**src/rtl/sd_spi_card_responder.sv**
```systemverilog
`default_nettype none
// ============================================================================
// Module   : sd_spi_card_responder
// Brief    : SPI-mode SD card model answering CMD0/8/55/ACMD41/58 after NCR.
// Revision : 1.0 - initial release
// ============================================================================
module sd_spi_card_responder #(
  parameter int          NCR       = 2,
  parameter int          BUSY_CNT  = 3,
  parameter bit          CHECK_CRC = 1'b1,
  parameter logic [31:0] OCR       = 32'hC0FF8000
) (
  input  logic        SD_CLK,
  input  logic        rst,
  input  logic        SD_CS,
  input  logic        SD_DATAIN,
  output logic        SD_DATAOUT,
  output logic        card_idle,
  output logic        cmd_valid,
  output logic [5:0]  cmd_index,
  output logic [31:0] cmd_arg,
  output logic        crc_err
);

  localparam logic [1:0] S_WAIT = 2'd0;
  localparam logic [1:0] S_RX   = 2'd1;
  localparam logic [1:0] S_NCR  = 2'd2;
  localparam logic [1:0] S_TX   = 2'd3;

  localparam logic [3:0] C_NCR  = 4'(NCR);
  localparam logic [3:0] C_BUSY = 4'(BUSY_CNT);

  logic [1:0]  state_q, state_d;
  logic [5:0]  bit_cnt_q, bit_cnt_d;
  logic [3:0]  ncr_cnt_q, ncr_cnt_d;
  logic [47:0] frame_q, frame_d;
  logic [39:0] resp_q, resp_d;
  logic        resp_long_q, resp_long_d;
  logic        miso_q, miso_d;
  logic        idle_q, idle_d;
  logic [3:0]  busy_q, busy_d;
  logic        app_q, app_d;
  logic        valid_q, valid_d;
  logic [5:0]  index_q, index_d;
  logic [31:0] arg_q, arg_d;
  logic        crc_err_q, crc_err_d;

  logic        w_abort, w_start, w_rx_done, w_frame_ok, w_decode, w_ncr_done, w_tx_last;
  logic [5:0]  w_idx;
  logic [31:0] w_arg;
  logic        w_crc_bad, w_illegal, w_idle_after, w_app_next, w_long;
  logic [3:0]  w_busy_next;
  logic [31:0] w_tail;
  logic [7:0]  w_r1;

  function automatic logic [6:0] crc7(input logic [39:0] d);
    logic [6:0] c;
    logic       fb;
    c = 7'h00;
    for (int i = 39; i >= 0; i--) begin
      fb = d[i] ^ c[6];
      c  = {c[5:0], 1'b0} ^ (fb ? 7'h09 : 7'h00);
    end
    return c;
  endfunction

  assign w_abort    = SD_CS && (state_q != S_WAIT);
  assign w_start    = (state_q == S_WAIT) && !SD_CS && !SD_DATAIN;
  assign w_rx_done  = (state_q == S_RX) && (bit_cnt_q == 6'd0);
  // frame_q has not yet absorbed bit 0, so frame bit 46 still sits at [45]
  assign w_frame_ok = frame_q[45] && SD_DATAIN;
  assign w_decode   = (state_q == S_NCR) && (ncr_cnt_q == C_NCR);
  assign w_ncr_done = (state_q == S_NCR) && (ncr_cnt_q == 4'd0);
  assign w_tx_last  = (state_q == S_TX) && (bit_cnt_q == 6'd0);

  always_comb begin
    w_idx        = frame_q[45:40];
    w_arg        = frame_q[39:8];
    w_crc_bad    = CHECK_CRC && ((w_idx == 6'd0) || (w_idx == 6'd8)) &&
                   (crc7(frame_q[47:8]) != frame_q[7:1]);
    w_illegal    = 1'b0;
    w_idle_after = idle_q;
    w_busy_next  = busy_q;
    w_app_next   = app_q;
    w_long       = 1'b0;
    w_tail       = 32'h0;
    if (!w_crc_bad) begin
      w_app_next = 1'b0;
      case (w_idx)
        6'd0: begin
          w_idle_after = 1'b1;
          w_busy_next  = C_BUSY;
        end
        6'd8: begin
          w_long = 1'b1;
          w_tail = {4'h0, 16'h0, (w_arg[11:8] == 4'b0001) ? 4'b0001 : 4'b0000, w_arg[7:0]};
        end
        6'd55: w_app_next = 1'b1;
        6'd41: begin
          if (!app_q)                w_illegal    = 1'b1;
          else if (busy_q == 4'd0)   w_idle_after = 1'b0;
          else                       w_busy_next  = busy_q - 4'd1;
        end
        6'd58: begin
          w_long = 1'b1;
          w_tail = {OCR[31] & ~idle_q, OCR[30:0]};
        end
        default: w_illegal = 1'b1;
      endcase
    end
    w_r1 = {4'b0000, w_crc_bad, w_illegal, 1'b0, w_idle_after};
  end

  always_ff @(posedge SD_CLK) begin
    if (rst) begin
      state_q     <= S_WAIT;
      bit_cnt_q   <= 6'd0;
      ncr_cnt_q   <= 4'd0;
      frame_q     <= 48'h0;
      resp_q      <= {40{1'b1}};
      resp_long_q <= 1'b0;
      miso_q      <= 1'b1;
      idle_q      <= 1'b1;
      busy_q      <= C_BUSY;
      app_q       <= 1'b0;
      valid_q     <= 1'b0;
      index_q     <= 6'd0;
      arg_q       <= 32'h0;
      crc_err_q   <= 1'b0;
    end else begin
      state_q     <= state_d;
      bit_cnt_q   <= bit_cnt_d;
      ncr_cnt_q   <= ncr_cnt_d;
      frame_q     <= frame_d;
      resp_q      <= resp_d;
      resp_long_q <= resp_long_d;
      miso_q      <= miso_d;
      idle_q      <= idle_d;
      busy_q      <= busy_d;
      app_q       <= app_d;
      valid_q     <= valid_d;
      index_q     <= index_d;
      arg_q       <= arg_d;
      crc_err_q   <= crc_err_d;
    end
  end

  always_comb begin
    state_d = state_q;
    if (w_abort) begin
      state_d = S_WAIT;
    end else begin
      case (state_q)
        S_WAIT:  if (w_start)    state_d = S_RX;
        S_RX:    if (w_rx_done)  state_d = w_frame_ok ? S_NCR : S_WAIT;
        S_NCR:   if (w_ncr_done) state_d = S_TX;
        S_TX:    if (w_tx_last)  state_d = S_WAIT;
        default: state_d = S_WAIT;
      endcase
    end
  end

  always_comb begin
    bit_cnt_d   = bit_cnt_q;
    ncr_cnt_d   = ncr_cnt_q;
    frame_d     = frame_q;
    resp_d      = resp_q;
    resp_long_d = resp_long_q;
    miso_d      = 1'b1;
    idle_d      = idle_q;
    busy_d      = busy_q;
    app_d       = app_q;
    valid_d     = 1'b0;
    index_d     = index_q;
    arg_d       = arg_q;
    crc_err_d   = crc_err_q;
    if (!w_abort) begin
      case (state_q)
        S_WAIT: begin
          if (w_start) begin
            frame_d   = {47'h0, SD_DATAIN};
            bit_cnt_d = 6'd46;
          end
        end
        S_RX: begin
          frame_d = {frame_q[46:0], SD_DATAIN};
          if (w_rx_done) ncr_cnt_d = C_NCR;
          else           bit_cnt_d = bit_cnt_q - 6'd1;
        end
        S_NCR: begin
          // Decode on the first gap clock so a CS abort right after the frame cancels it
          if (w_decode) begin
            valid_d     = 1'b1;
            index_d     = w_idx;
            arg_d       = w_arg;
            crc_err_d   = w_crc_bad;
            idle_d      = w_idle_after;
            busy_d      = w_busy_next;
            app_d       = w_app_next;
            resp_long_d = w_long;
            resp_d      = {w_r1, w_tail};
          end
          if (w_ncr_done) begin
            miso_d    = resp_q[39];
            resp_d    = {resp_q[38:0], 1'b1};
            bit_cnt_d = resp_long_q ? 6'd38 : 6'd6;
          end else begin
            ncr_cnt_d = ncr_cnt_q - 4'd1;
          end
        end
        S_TX: begin
          miso_d = resp_q[39];
          resp_d = {resp_q[38:0], 1'b1};
          if (!w_tx_last) bit_cnt_d = bit_cnt_q - 6'd1;
        end
        default: ;
      endcase
    end
  end

  assign SD_DATAOUT = miso_q;
  assign card_idle  = idle_q;
  assign cmd_valid  = valid_q;
  assign cmd_index  = index_q;
  assign cmd_arg    = arg_q;
  assign crc_err    = crc_err_q;

endmodule
`default_nettype wire

```
**config.mk**
```make
export PLATFORM = asap7
export DESIGN_NAME = sd_spi_card_responder
export DESIGN_NICKNAME = d
export VERILOG_FILES = /design/src/rtl/sd_spi_card_responder.sv
export SDC_FILE = /design/constraint.sdc
export NUM_CORES = 1
export LEC_CHECK = 0
export BUFFER_PORTS_ARGS = -buffer_cell BUFx4_ASAP7_75t_R
export CORE_ASPECT_RATIO = 0.9
export CORE_MARGIN = 0.5
export CORE_UTILIZATION = 61
export CORNER = BC
export DETAILED_ROUTE_END_ITERATION = 8
export PLACE_DENSITY = 0.85
export SLEW_MARGIN = 20
export SYNTH_ARGS = -nofsm -noshare
export SYNTH_HDL_FRONTEND = slang
export SYNTH_SLANG_ARGS = --single-unit
```
**constraint.sdc**
```tcl
# times in ps, capacitances in fF
create_clock -name SD_CLK -period 440 [get_ports SD_CLK]
set_clock_uncertainty 15 [all_clocks]
set_input_delay 66 -clock SD_CLK [delete_from_list [all_inputs] [get_ports SD_CLK]]
set_output_delay 66 -clock SD_CLK [all_outputs]
set_load 1 [all_outputs]
```
**asap7_excerpts/config.mk**
```make
# Some lines of asap7/config.mk
# The design's config.mk overrides what is set with ?=.
export DONT_USE_CELLS          = *x1p*_ASAP7* *xp*_ASAP7*
export DONT_USE_CELLS          += SDF* ICG*
export IO_PLACER_H             ?= M4
export IO_PLACER_V             ?= M5
export PLACE_DENSITY ?= 0.60
export MIN_ROUTING_LAYER       ?= M2
export MIN_CLK_ROUTING_LAYER   ?= M4
export MAX_ROUTING_LAYER       ?= M7
```
**asap7_excerpts/tech.lef**
```lef
# Some lines of asap7/lef/asap7_tech_1x_201209.lef
LAYER M1
  TYPE ROUTING ;
  DIRECTION VERTICAL ;
  PITCH 0.036 ;
  WIDTH 0.018 ;
END M1
LAYER M2
  TYPE ROUTING ;
  DIRECTION HORIZONTAL ;
  WIDTH 0.018 ;
  PITCH 0.045 0.036 ;
END M2
LAYER M3
  TYPE ROUTING ;
  DIRECTION VERTICAL ;
  PITCH 0.036 ;
  WIDTH 0.018 ;
END M3
LAYER M4
  TYPE ROUTING ;
  DIRECTION HORIZONTAL ;
  PITCH 0.048 ;
  WIDTH 0.024 ;
END M4
LAYER M5
  TYPE ROUTING ;
  DIRECTION VERTICAL ;
  PITCH 0.048 ;
  WIDTH 0.024 ;
END M5
LAYER M6
  TYPE ROUTING ;
  DIRECTION HORIZONTAL ;
  PITCH 0.064 ;
  WIDTH 0.032 ;
END M6
LAYER M7
  TYPE ROUTING ;
  DIRECTION VERTICAL ;
  PITCH 0.064 ;
  WIDTH 0.032 ;
  TYPE ROUTING ;
  DIRECTION VERTICAL ;
END M7
# Some lines of asap7/lef/asap7sc7p5t_28_R_1x_220121a.lef
SITE asap7sc7p5t
  CLASS CORE ;
  SIZE 0.054 BY 0.270 ;
END asap7sc7p5t
```
**asap7_excerpts/setRC.tcl**
```tcl
# Some lines of asap7/setRC.tcl
# Resistance in kohm and capacitance in fF, per um of wire. Final timing uses extracted values instead.
set_layer_rc -layer M2 -resistance 4.62311E-02 -capacitance 1.84542E-01
set_layer_rc -layer M3 -resistance 3.63251E-02 -capacitance 1.53955E-01
set_layer_rc -layer M4 -resistance 2.03083E-02 -capacitance 1.89434E-01
set_layer_rc -layer M5 -resistance 1.93005E-02 -capacitance 1.71593E-01
set_layer_rc -layer M6 -resistance 1.18619E-02 -capacitance 1.76146E-01
set_layer_rc -layer M7 -resistance 1.25311E-02 -capacitance 1.47030E-01
set_wire_rc -signal -resistance 3.23151E-02 -capacitance 1.73323E-01
set_wire_rc -clock -resistance 5.13971E-02 -capacitance 1.44549E-01
```
**asap7_excerpts/cells.lib**
```liberty
/* Parts of the Liberty data used for synthesis and timing (excerpt, values as in the source).
   Cells: for some kinds of gate, the type with the most instances after synthesis of run 1. It also
   covers part of the worst setup path after synthesis of run 1. Some of that path's arcs have their
   delay table, in full. Units and nominal conditions, the same in each file, are given once.
   Everything else is left out. */
/* asap7/lib/NLDM/asap7sc7p5t_INVBUF_RVT_FF_nldm_220122.lib.gz */
library (asap7sc7p5t_INVBUF_RVT_FF_nldm_211120) {
  delay_model : table_lookup;
  capacitive_load_unit (1,ff);
  leakage_power_unit : "1pW";
  time_unit : "1ps";
  voltage_unit : "1V";
  nom_temperature : 0;
  nom_voltage : 0.77;
  operating_conditions (PVT_0P77V_0C) {
    process : 1;
    temperature : 0;
    voltage : 0.77;
  }
  cell (INVx1_ASAP7_75t_R) {
    area : 0.04374;
    leakage_power () {
      value : 32.6162;
    }
    pin (Y) {
      direction : output;
      function : "!A";
      max_capacitance : 46.08;
    }
    pin (A) {
      direction : input;
      capacitance : 0.683716;
    }
  }
}
/* asap7/lib/NLDM/asap7sc7p5t_OA_RVT_FF_nldm_211120.lib.gz */
library (asap7sc7p5t_OA_RVT_FF_nldm_211120) {
  cell (OA211x2_ASAP7_75t_R) {
    area : 0.11664;
    leakage_power () {
      value : 109.87;
    }
    pin (Y) {
      direction : output;
      function : "(A1 * B * C) + (A2 * B * C)";
      max_capacitance : 92.16;
    }
    pin (A1) {
      direction : input;
      capacitance : 0.541166;
    }
    pin (A2) {
      direction : input;
      capacitance : 0.570419;
    }
    pin (B) {
      direction : input;
      capacitance : 0.437017;
    }
    pin (C) {
      direction : input;
      capacitance : 0.447261;
    }
  }
}
/* asap7/lib/NLDM/asap7sc7p5t_SIMPLE_RVT_FF_nldm_211120.lib.gz */
library (asap7sc7p5t_SIMPLE_RVT_FF_nldm_250407) {
  lu_table_template (delay_template_7x7) {
    variable_1 : input_net_transition;
    variable_2 : total_output_net_capacitance;
  }
  cell (AND2x2_ASAP7_75t_R) {
    area : 0.08748;
    cell_leakage_power : 91.3895;
    leakage_power () {
      value : 91.3895;
    }
    pin (Y) {
      direction : output;
      function : "(A * B)";
      max_capacitance : 92.16;
    }
    pin (A) {
      direction : input;
      capacitance : 0.565527;
    }
    pin (B) {
      direction : input;
      capacitance : 0.577011;
    }
  }
  cell (NAND2x1_ASAP7_75t_R) {
    area : 0.08748;
    cell_leakage_power : 73.0228;
    leakage_power () {
      value : 73.0228;
    }
    pin (Y) {
      direction : output;
      function : "(!A) + (!B)";
      max_capacitance : 46.08;
    }
    pin (A) {
      direction : input;
      capacitance : 1.07898;
    }
    pin (B) {
      direction : input;
      capacitance : 1.08055;
    }
  }
  cell (OR2x2_ASAP7_75t_R) {
    area : 0.08748;
    pin (Y) {
      direction : output;
      function : "(A) + (B)";
      max_capacitance : 92.16;
      timing () {
        related_pin : "B";
        timing_sense : positive_unate;
        timing_type : combinational;
        cell_fall (delay_template_7x7) {
          index_1 ("5, 10, 20, 40, 80, 160, 320");
          index_2 ("1.44, 2.88, 5.76, 11.52, 23.04, 46.08, 92.16");
          values ( \
            "16.225, 18.6723, 22.7741, 29.9902, 43.6245, 70.4818, 124.008", \
            "17.7157, 20.1673, 24.2669, 31.485, 45.1278, 71.9987, 125.53", \
            "20.7449, 23.1828, 27.2918, 34.5244, 48.1613, 75.0262, 128.562", \
            "25.3558, 27.8826, 32.067, 39.4018, 53.0628, 79.912, 133.431", \
            "31.7211, 34.3749, 38.662, 46.0449, 59.873, 86.7579, 140.292", \
            "40.5492, 43.4688, 47.965, 55.4839, 69.2089, 96.2105, 149.902", \
            "53.1257, 56.3535, 61.3534, 69.1992, 83.0302, 109.82, 163.451" \
          );
        }
      }
    }
    pin (A) {
      direction : input;
      capacitance : 0.574119;
    }
    pin (B) {
      direction : input;
      capacitance : 0.572042;
    }
  }
}
/* asap7/lib/NLDM/asap7sc7p5t_SEQ_RVT_FF_nldm_220123.lib */
library (asap7sc7p5t_SEQ_RVT_FF_nldm_220123) {
  lu_table_template (delay_template_7x7) {
    variable_1 : input_net_transition;
    variable_2 : total_output_net_capacitance;
  }
  cell (DFFHQNx1_ASAP7_75t_R) {
    area : 0.2916;
    leakage_power () {
      value : 150.698;
    }
    pin (QN) {
      direction : output;
      function : "IQN";
      max_capacitance : 46.08;
      timing () {
        related_pin : "CLK";
        timing_sense : non_unate;
        timing_type : rising_edge;
        cell_rise (delay_template_7x7) {
          index_1 ("5, 10, 20, 40, 80, 160, 320");
          index_2 ("0.72, 1.44, 2.88, 5.76, 11.52, 23.04, 46.08");
          values ( \
            "33.7549, 37.0862, 42.5329, 51.6495, 67.6078, 98.0141, 158.312", \
            "35.3278, 38.6193, 44.0722, 53.2093, 69.1807, 99.5755, 159.863", \
            "37.8917, 41.225, 46.6707, 55.7888, 71.7458, 102.15, 162.447", \
            "41.5975, 44.9369, 50.3807, 59.4977, 75.4545, 105.863, 166.15", \
            "46.4214, 49.7606, 55.2055, 64.3239, 80.2705, 110.691, 170.977", \
            "52.6827, 56.0193, 61.4665, 70.5944, 86.5556, 116.977, 177.287", \
            "60.1412, 63.481, 68.9239, 78.0464, 94.0076, 124.42, 184.711" \
          );
        }
      }
    }
    pin (CLK) {
      direction : input;
      capacitance : 0.52201;
    }
    pin (D) {
      direction : input;
      capacitance : 0.62135;
    }
    ff (IQN,IQNN) {
      clocked_on : "CLK";
      next_state : "!D";
    }
  }
}
```
* The excerpt's cells in the synthesized netlist of run 1
** Cells by type
- DFFHQNx1 :: count 148, area 43.157 µm²
- INVx1 :: count 106, area 4.636 µm²
- OA211x2 :: count 77, area 8.981 µm²
- NAND2x1 :: count 58, area 5.074 µm²
- AND2x2 :: count 57, area 4.986 µm²
- OR2x2 :: count 7, area 0.612 µm²
- other types (24) :: count 367, area 43.069 µm²
- all cells :: count 820, area 110.516 µm²

* Cell delays on the worst setup path before layout of run 1
OpenSTA, ideal clock, no wires.
** Start of the path
- Path kind :: flip-flop to flip-flop
- Launch clock arrival :: 0.0 ps
** Arcs
- DFFHQNx1 :: timing arc CLK->QN, transitions rise->rise, slew at the input 0.0 ps, fanout 4, load capacitance 5.80 fF, arc delay 50.2 ps, output arrival 50.2 ps
- XNOR2x1 :: timing arc B->Y, transitions rise->rise, slew at the input 42.2 ps, fanout 1, load capacitance 1.68 fF, arc delay 21.6 ps, output arrival 71.8 ps
- XNOR2x1 :: timing arc B->Y, transitions rise->rise, slew at the input 21.3 ps, fanout 3, load capacitance 3.63 fF, arc delay 22.2 ps, output arrival 94.0 ps
- XNOR2x1 :: timing arc A->Y, transitions rise->rise, slew at the input 32.7 ps, fanout 3, load capacitance 3.23 fF, arc delay 25.1 ps, output arrival 119.2 ps
- XOR2x2 :: timing arc B->Y, transitions rise->rise, slew at the input 29.3 ps, fanout 1, load capacitance 1.01 fF, arc delay 29.6 ps, output arrival 148.8 ps
- XNOR2x2 :: timing arc B->Y, transitions rise->fall, slew at the input 8.1 ps, fanout 3, load capacitance 5.06 fF, arc delay 31.1 ps, output arrival 179.9 ps
- XNOR2x1 :: timing arc A->Y, transitions fall->fall, slew at the input 17.4 ps, fanout 2, load capacitance 2.76 fF, arc delay 21.0 ps, output arrival 200.9 ps
- XNOR2x1 :: timing arc A->Y, transitions fall->fall, slew at the input 17.8 ps, fanout 2, load capacitance 2.03 fF, arc delay 19.5 ps, output arrival 220.4 ps
- OR3x1 :: timing arc C->Y, transitions fall->fall, slew at the input 15.1 ps, fanout 1, load capacitance 0.60 fF, arc delay 21.1 ps, output arrival 241.5 ps
- AND4x1 :: timing arc C->Y, transitions fall->fall, slew at the input 8.1 ps, fanout 1, load capacitance 0.43 fF, arc delay 11.8 ps, output arrival 253.3 ps
- OA211x2 :: timing arc B->Y, transitions fall->fall, slew at the input 5.1 ps, fanout 1, load capacitance 1.33 fF, arc delay 25.4 ps, output arrival 278.7 ps
- BUFx6f :: timing arc A->Y, transitions fall->fall, slew at the input 11.0 ps, fanout 9, load capacitance 6.35 fF, arc delay 15.6 ps, output arrival 294.2 ps
- OA211x2 :: timing arc A2->Y, transitions fall->fall, slew at the input 8.8 ps, fanout 1, load capacitance 1.33 fF, arc delay 23.0 ps, output arrival 317.3 ps
- BUFx6f :: timing arc A->Y, transitions fall->fall, slew at the input 11.0 ps, fanout 6, load capacitance 5.54 fF, arc delay 15.2 ps, output arrival 332.5 ps
- OR2x2 :: timing arc B->Y, transitions fall->fall, slew at the input 8.2 ps, fanout 1, load capacitance 1.09 fF, arc delay 16.6 ps, output arrival 349.0 ps
- AOI21x1 :: timing arc A2->Y, transitions fall->rise, slew at the input 7.3 ps, fanout 1, load capacitance 0.62 fF, arc delay 7.9 ps, output arrival 356.9 ps
** At the end point
- Arrival :: 356.9 ps
- Required time :: 410.6 ps
- Setup slack :: 53.7 ps

==> reports/results.ini, run 1 <==
[grt]
grt_pass1_vias=6323
grt_pass1_wl_mm=2.97
globalRouteOverflowTotal=0
grt_max_degree=59
grt_usage=0.108

[floorplan]
fp.dieH_um=13.8
core_sq_um=180
ioPinCount=46
start_util=0.616
die_area_sq_um=209
die-width_um=15.2
row_count=47

[clocking]
clk_latency_ps=63
cts-hold-fix-buffers=0
numCtsBuffers=17
path_clk_slew_ps=13
tritoncts=built
cts-resized-gates=0
numClockSinks=148
cts_max_path_buffers=2
ctsRootBufferMaster=BUFx4
htree_levels=4
cts_setup_buffers=0

[setup_path]
arrival_ps=446
path_class=reg2reg
r2r_end=busy_q[1]$_SDFFE_PP1P_
rrSetupSlack_ps=26
cp.required_ps=472
end_kind=flip-flop
cp-start-kind=flip-flop
r2r_cells=13
cp_max_fo=9
timing.rr.start=frame_q[42]$_SDFFE_PP0P_

[routing]
wire_per_inst_um=1.91
drt_iter0_markers=206
m3WireLength_um=917
routed-wl-m4_um=112
vias_per_cell=7.42
route.detailed.drc=0
drt_wl_total_mm=1.80
vias=6957
m2_length_um=730
routed.top_layer=M5
antenna_left=0
drtPass1Iterations=4

[synth]
ys_warn_count=1
avgSynthCellArea_sq_um=0.135
synth_top_cell_by_area=DFFHQNx1
yosysSeqAreaShare=0.391
synth_nets=824
ys_top_cells_by_area=DFFHQNx1 (39%), OA211x2 (8.1%), XNOR2x2 (7.7%)
syn_area_sq_um=111
synth_cell_type_count=30
synthFlopType=DFFHQNx1
synth-seq-cells=148
synth_top_area_frac=0.391
async_reset_ff_frac=0
synth_cells=820

[hold_path]
holdPathStages=2
hold_start=rst
hold_class=in2reg
hold_end=busy_q[2]$_SDFFE_PP0P_

[finish]
syn2layout_area_growth_pct=8.42
post-route-util=0.667
drive_gt1_frac=0.363
nNetsFinal=835
antenna-diode-count=0

[sta]
fin_crit_sh=0.941
finalHoldViolCount=0
post-route-min-period_ps=414
max-slew-margin-rel=0.271
final_max_slew_viol_count=0
rsz0062_at_grt=false
setup_viol=0
max_freq_mhz=2420
worstMarginPinSlew_ps=233
setup_tns_ps=0

[run]
maxCapViolations=0

[pwr]
power.density_nw_per_um2=9180
vdd_drop_max_v=0.00343
p_leak_nw=84.9

[placed_design]
portBuffers=45
place_hpwl_mm=1.22
gp_congestion=0.546

[status]
status=finished, final reports clean

## cells by family after synthesis
family | count (synthesis) | synth area share
and+or+nand+nor | 205 | 0.166
xor gates and xnor gates | 90 | 0.134
DFF | 148 | 0.391
buffers and inverters | 171 | 0.0887
AOI/OAI and AO/OA | 206 | 0.221
## worst max-delay path by stage
stage                                   to                startpoint  slack [ps]
floorplan           busy_q[2]$_SDFFE_PP0P_  frame_q[46]$_SDFFE_PP0P_          54
global placement    busy_q[1]$_SDFFE_PP1P_  frame_q[42]$_SDFFE_PP0P_          43
detailed placement  busy_q[2]$_SDFFE_PP0P_  frame_q[42]$_SDFFE_PP0P_          32
CTS                 busy_q[1]$_SDFFE_PP1P_  frame_q[42]$_SDFFE_PP0P_          30
global route        busy_q[2]$_SDFFE_PP0P_  frame_q[42]$_SDFFE_PP0P_          18
finish              busy_q[1]$_SDFFE_PP1P_  frame_q[42]$_SDFFE_PP0P_          26
## per-stage QoR
step	hold WS, ps	power, mW	std cells	area (sq um)	setup WS, ps
global route	12.9	1.12	938	120	18.4
global placement	26.4	0.558	906	114	42.7
finish	16.3	1.10	938	120	26.0
floorplan	24.1	0.557	820	111	53.7
CTS	12.6	1.10	938	120	29.6
detailed placement	26.4	0.559	906	114	31.7
## layout make-up
type                       instances  area [sq um]
fill                             808          59.7
multi-input combinational        501          57.6
sequential                       148          43.2
timing repair buffer              57          5.82
clock buffer                      25          5.25
inverter                         106          4.65
tap                               94          2.74
clock inverter                     7         0.627
## flip-flops by register name, indices dropped and copies added, names as in the netlist
name,flops
state_q,2
card_idle,1
SD_DATAOUT,1
ncr_cnt_q,4
resp_q,40
busy_q,4
app_q,1
crc_err,1
cmd_index,6
cmd_arg,32
bit_cnt_q,6
resp_long_q,1
frame_q,48
cmd_valid,1
## where the power goes
| group | switching, mW | internal (mW) | total, mW |
|---|---|---|---|
| registers | 0.00247 | 0.510 | 0.512 |
| logic | 0.0220 | 0.00819 | 0.0303 |
| clock network | 0.213 | 0.344 | 0.557 |
| total | 0.238 | 0.862 | 1.10 |
## synthesized netlist by cell type, types with 10 or more instances
| master | instances |
|---|---|
| AND3x1 | 16 |
| AO21x1 | 43 |
| OAI22x1 | 47 |
| NOR2x1 | 13 |
| DFFHQNx1 | 148 |
| AND2x2 | 57 |
| BUFx2 | 56 |
| XNOR2x2 | 53 |
| AOI21x1 | 10 |
| OA21x2 | 10 |
| INVx1 | 106 |
| NAND2x1 | 58 |
| OA211x2 | 77 |
| OR3x1 | 39 |
| XOR2x2 | 10 |
| XNOR2x1 | 23 |
## worst max-delay path: stages (launching register included)
cell and delay [ps]:
DFFHQNx1 60, XNOR2x1 26, XNOR2x1 23, XNOR2x1 27
XOR2x2 31, XNOR2x2 32, XNOR2x1 23, XNOR2x1 21
OR3x1 22, AND4x1 13, OA211x2 35, OA211x2 37
AND4x1 20, OAI21x1 9
## cell usage in the layout (no fill, tap or decap), types with 3 or more instances in the layout
master	instances
BUFx3	9
OR4x1	3
NAND2x1	58
AOI21x1	10
AO221x1	9
INVx5	4
BUFx4	46
INVx3	3
XNOR2x2	53
BUFx10	16
AND2x2	57
XOR2x2	10
OA211x2	77
AO21x1	43
OR2x2	7
INVx1	105
OAI22x1	47
XNOR2x1	23
DFFHQNx1	148
OAI21x1	8
AND3x1	16
NOR2x1	13
BUFx6f	3
OR3x1	38
XOR2x1	4
AND4x1	7
BUFx12	3
OA21x2	10
## routing by layer
metal / track usage / vias to the layer above
M7: 0 / -
M6: 0 / 0
M5: 0.0284 / 0
M4: 0.0276 / 46
M3: 0.209 / 326
M2: 0.261 / 3865
M1: - / 2720
No activity file was read; power rests on OpenSTA's default activity.
==> run 2: changes to the inputs <==
--- a/config.mk
+++ b/config.mk
@@ -8,10 +8,12 @@
 export BUFFER_PORTS_ARGS = -buffer_cell BUFx4_ASAP7_75t_R
 export CORE_ASPECT_RATIO = 0.9
 export CORE_MARGIN = 0.5
-export CORE_UTILIZATION = 61
+export CORE_UTILIZATION = 63
 export CORNER = BC
+export CTS_BUF_LIST = BUFx8_ASAP7_75t_R
 export DETAILED_ROUTE_END_ITERATION = 8
-export PLACE_DENSITY = 0.85
+export MAX_ROUTING_LAYER = M5
+export PLACE_DENSITY = 0.87
 export SLEW_MARGIN = 20
 export SYNTH_ARGS = -nofsm -noshare
 export SYNTH_HDL_FRONTEND = slang
==> reports/results.ini, run 2 (synthesis results as in run 1) <==
[hold_path]
holdPathStages=2
hold_end=busy_q[2]$_SDFFE_PP0P_
hold_class=in2reg
hold_start=rst

[placed_design]
dp_slack_ps=34.9
place_inst=904
portBuffers=45
place_hpwl_mm=1.23
gp_congestion=0.612

[floorplan]
core_sq_um=172
die_area_sq_um=203
fp.dieH_um=13.6
ioPinCount=46
die-width_um=15.0
row_count=46
start_util=0.641

[routing]
drt_iter0_markers=244
drt_wl_total_mm=1.79
drtPass1Iterations=4
vias_per_cell=7.36
wire_per_inst_um=1.91
route.detailed.drc=0
vias=6890
antenna_left=0

[sta]
setup_viol=0
rsz0062_at_grt=false
max-slew-margin-rel=0.360
fin_crit_sh=0.933
setup_tns_ps=0
max_freq_mhz=2440
finalHoldViolCount=0
final_max_slew_viol_count=0
worstMarginPinSlew_ps=205
setup_slack_ps=29.4
post-route-min-period_ps=411

[finish]
final_cell_mix=DFFHQNx1 (148), INVx1 (105), OA211x2 (77)
largest_register_ffs=48
nNetsFinal=835
syn2layout_area_growth_pct=7.90
antenna-diode-count=0
layout_commonest_cell=DFFHQNx1
nFillCells=782
instances_no_fill=936
regMostFlops=frame_q
drive_gt1_frac=0.363

[setup_path]
cpLargestDelayFamily=XOR/XNOR gates
arrival_ps=433
cp.required_ps=463
end_kind=flip-flop
cp_max_fo=9
timing.rr.start=frame_q[42]$_SDFFE_PP0P_
crit_path_frequent_cell=XNOR2x1
cp-start-kind=flip-flop
rrSetupSlack_ps=29
cpPeakStageDelay_ps=60
r2r_end=busy_q[2]$_SDFFE_PP0P_
slowest_stage=DFFHQNx1
r2r_cells=13
path_class=reg2reg
critPathBufInv=0
crit_chain=XNOR2x1 -> XNOR2x1 -> XNOR2x1 -> XOR2x2 -> XNOR2x2 -> XNOR2x1 -> XNOR2x1 -> OR3x1 -> AND4x1 -> OA211x2 -> OA211x2 -> OR2x2 -> AOI21x1

[grt]
grt_pass1_vias=6377
grt_pass1_wl_mm=2.98
grt_max_degree=58
grt_usage=0.146
globalRouteOverflowTotal=0

[clocking]
path_clk_slew_ps=15
numCtsBuffers=17
cts_max_path_buffers=2
ctsRootBufferMaster=BUFx8
cts-resized-gates=0
clk_latency_ps=50
numClockSinks=148
tritoncts=built
htree_levels=4
cts-hold-fix-buffers=0
cts_setup_buffers=0

[pwr]
power.switching_uw=251
pwr-share-seq=0.528
pwr-share-clk=0.441
p_comb_frac=0.031
p_total_uw=968
vdd_drop_max_v=0.00314
power.density_nw_per_um2=8120
p_leak_nw=83.3
switching_share=0.259
p_int_uw=717

[status]
status=finished, final reports clean

[run]
maxCapViolations=0

[run 2: changes by cell type in the layout (fill, tap and decap cells not counted), sizes merged]
cell	previous run	this run
BUF	82	74
CKINVDC	0	4
INV	113	117
[run 2: through the flow]
| stage | hold WS, ps | area, sq um | util |
|---|---|---|---|
| global route | 25.8 | 119 | 0.692 |
| floorplan | 24.1 | 111 | - |
| finish | 26.8 | 119 | 0.692 |
| CTS | 26.2 | 119 | 0.692 |
| detailed placement | 25.8 | 114 | 0.661 |
| global placement | 26.0 | 114 | 0.661 |
[run 2: worst max path at each step]
stage	cells after the start	startpoint	slack (ps)	endpoint
6_report	13	frame_q[42]$_SDFFE_PP0P_	29	busy_q[2]$_SDFFE_PP0P_
5_1_grt	13	frame_q[42]$_SDFFE_PP0P_	21	busy_q[2]$_SDFFE_PP0P_
2_1_floorplan	15	frame_q[46]$_SDFFE_PP0P_	54	busy_q[2]$_SDFFE_PP0P_
4_1_cts	13	frame_q[42]$_SDFFE_PP0P_	33	busy_q[2]$_SDFFE_PP0P_
3_3_place_gp	13	frame_q[42]$_SDFFE_PP0P_	43	busy_q[2]$_SDFFE_PP0P_
3_5_place_dp	13	frame_q[42]$_SDFFE_PP0P_	35	busy_q[2]$_SDFFE_PP0P_
[run 2: layout make-up]
cell class	count	area, sq um	share of cell area
Timing Repair Buffer	57	5.88	0.0493
Sequential cell	148	43.2	0.362
Clock inverter	15	2.33	0.0196
Tap cell	92	2.68	0.0225
Multi-Input combinational cell	501	57.6	0.483
Inverter	106	4.65	0.0390
Clock buffer	17	2.97	0.0249
[run 2: power groups by stage]
stage | combinational [mW] | clock [mW] | sequential [mW]
floorplan | 0.0296 | 0 | 0.528
detailed placement | 0.0299 | 0 | 0.528
finish | 0.0301 | 0.427 | 0.511
CTS | 0.0300 | 0.429 | 0.511
global route | 0.0314 | 0.445 | 0.511
global placement | 0.0295 | 0 | 0.528
[run 2: routing by layer]
| layer | vias to the layer above | wire length (um) | track usage |
|---|---|---|---|
| M1 | 2716 | - | - |
| M2 | 3786 | 706 | 0.262 |
| M3 | 342 | 913 | 0.225 |
| M4 | 46 | 136 | 0.0328 |
| M5 | 0 | 35 | 0.0277 |
| M6 | 0 | 0 | - |
| M7 | - | 0 | - |
[run 2: worst register-to-register path: stages (launching register included)]
cell      delay (ps)
DFFHQNx1          60
XNOR2x1           26
XNOR2x1           23
XNOR2x1           26
XOR2x2            31
XNOR2x2           32
XNOR2x1           23
XNOR2x1           21
OR3x1             22
AND4x1            12
OA211x2           35
OA211x2           41
OR2x2             22
AOI21x1            8
==> run 3: changes to the inputs <==
--- a/config.mk
+++ b/config.mk
@@ -5,10 +5,12 @@
 export SDC_FILE = /design/constraint.sdc
 export NUM_CORES = 1
 export LEC_CHECK = 0
-export BUFFER_PORTS_ARGS = -buffer_cell BUFx4_ASAP7_75t_R
+export BUFFER_PORTS_ARGS = -buffer_cell BUFx2_ASAP7_75t_R
+export CELL_PAD_IN_SITES_DETAIL_PLACEMENT = 0
+export CELL_PAD_IN_SITES_GLOBAL_PLACEMENT = 1
 export CORE_ASPECT_RATIO = 0.9
 export CORE_MARGIN = 0.5
-export CORE_UTILIZATION = 63
+export CORE_UTILIZATION = 51
 export CORNER = BC
 export CTS_BUF_LIST = BUFx8_ASAP7_75t_R
 export DETAILED_ROUTE_END_ITERATION = 8
==> reports/results.ini, run 3 (synthesis results as in run 1) <==
[clocking]
cts_max_path_buffers=2
htree_levels=4
cts-resized-gates=0
cts-hold-fix-buffers=0
ctsRootBufferMaster=BUFx8
cts_setup_buffers=0
numClockSinks=148
numCtsBuffers=17
path_clk_slew_ps=14
clk_latency_ps=50
tritoncts=built

[grt]
globalRouteOverflowTotal=0
grt_max_degree=48
grt_pass1_wl_mm=3.00
grt_usage=0.120
grt_pass1_vias=6363

[sta]
setup_viol=0
finalHoldViolCount=0
setup_tns_ps=0
max-slew-margin-rel=0.339
final_max_slew_viol_count=0
max_freq_mhz=2450
post-route-min-period_ps=409
hold_slack_ps=27.7
rsz0062_at_grt=false
worstMarginPinSlew_ps=211
fin_crit_sh=0.929

[setup_path]
crit_chain=XNOR2x1 -> XNOR2x1 -> XNOR2x1 -> XOR2x2 -> XNOR2x2 -> XNOR2x1 -> XNOR2x1 -> OR3x1 -> AND4x1 -> OA211x2 -> OA211x2 -> OR2x2 -> AOI21x1
cp-start-kind=flip-flop
arrival_ps=430
cpPeakStageDelay_ps=60
cp_max_fo=9
path_class=reg2reg
slowest_stage=DFFHQNx1
cpLargestDelayFamily=XOR/XNOR gates
critPathBufInv=0
end_kind=flip-flop
crit_path_frequent_cell=XNOR2x1
cp.required_ps=462

[floorplan]
ioPinCount=46
start_util=0.520
core_sq_um=213
die_area_sq_um=247
die-width_um=16.5
fp.dieH_um=15.0
row_count=51

[placed_design]
gp_congestion=0.600
place_hpwl_mm=1.27
portBuffers=45
place_inst=916
placed_cell_area_sq_um=113

[pwr]
power.density_nw_per_um2=8070
p_leak_nw=81.4
vdd_drop_max_v=0.00268

[finish]
largest_register_ffs=48
layout_commonest_cell=DFFHQNx1
drive_gt1_frac=0.363
syn2layout_area_growth_pct=6.20
post-route-util=0.552
fin_area_sq_um=117
regMostFlops=frame_q
final_cell_mix=DFFHQNx1 (148), INVx1 (106), OA211x2 (77)
instances_no_fill=948
antenna-diode-count=0
nNetsFinal=837

[routing]
drtPass1Iterations=4
m3WireLength_um=911
route.detailed.drc=0
m2_length_um=778
wire_per_inst_um=1.93
vias=6782
drt_wl_total_mm=1.83
vias_per_cell=7.15
routed.top_layer=M5
routed-wl-m4_um=106
antenna_left=0
drt_iter0_markers=205

[status]
status=finished, final reports clean

[hold_path]
hold_class=reg2reg

[run]
maxCapViolations=0

-- run 3: per-stage QoR --
step / total power [mW] / setup slack [ps]
after floorplan: 0.557 / 53.7
after global placement: 0.558 / 42.4
after detailed placement: 0.559 / 35.4
after CTS: 0.951 / 33.5
after global routing: 0.966 / 22.8
final: 0.947 / 31.4
-- run 3: worst paths after layout --
| path | endpoint | depth (start not counted) | start | slack [ps] |
|---|---|---|---|---|
| hold reg to reg | busy_q[3]$_SDFFE_PP0P_ | 2 | busy_q[3]$_SDFFE_PP0P_ | 28 |
| setup / recovery | busy_q[2]$_SDFFE_PP0P_ | 13 | frame_q[42]$_SDFFE_PP0P_ | 31 |
| setup reg to reg | busy_q[2]$_SDFFE_PP0P_ | 13 | frame_q[42]$_SDFFE_PP0P_ | 31 |
| hold / removal | busy_q[3]$_SDFFE_PP0P_ | 2 | busy_q[3]$_SDFFE_PP0P_ | 28 |
-- run 3: report_power, final --
part / internal [mW] / total (mW) / leakage [nW] / switching, mW
logic: 0.00838 / 0.0307 / 55.3 / 0.0222
clock network: 0.200 / 0.405 / 3.47 / 0.205
registers: 0.509 / 0.511 / 22.6 / 0.00249
total: 0.717 / 0.947 / 81.4 / 0.230
-- run 3: routing by layer --
layer	track usage	vias up
M2	0.227	3770
M4	0.0260	45
M5	0.0228	0
M7	-	-
M3	0.178	243
M6	-	0
M1	-	2724
-- run 3: layout make-up --
type | count | area, sq um
clock buffer | 18 | 3.15
clock inverter | 14 | 1.06
fill | 1054 | 95.3
inverter | 106 | 4.65
multi-input combinational | 501 | 57.6
sequential | 148 | 43.2
tap | 102 | 2.97
timing repair buffer | 59 | 4.80
-- run 3: worst min-delay path: stages, from the launching register on --
cell      delay [ps]
DFFHQNx1          38
INVx1              6
AND3x1            11
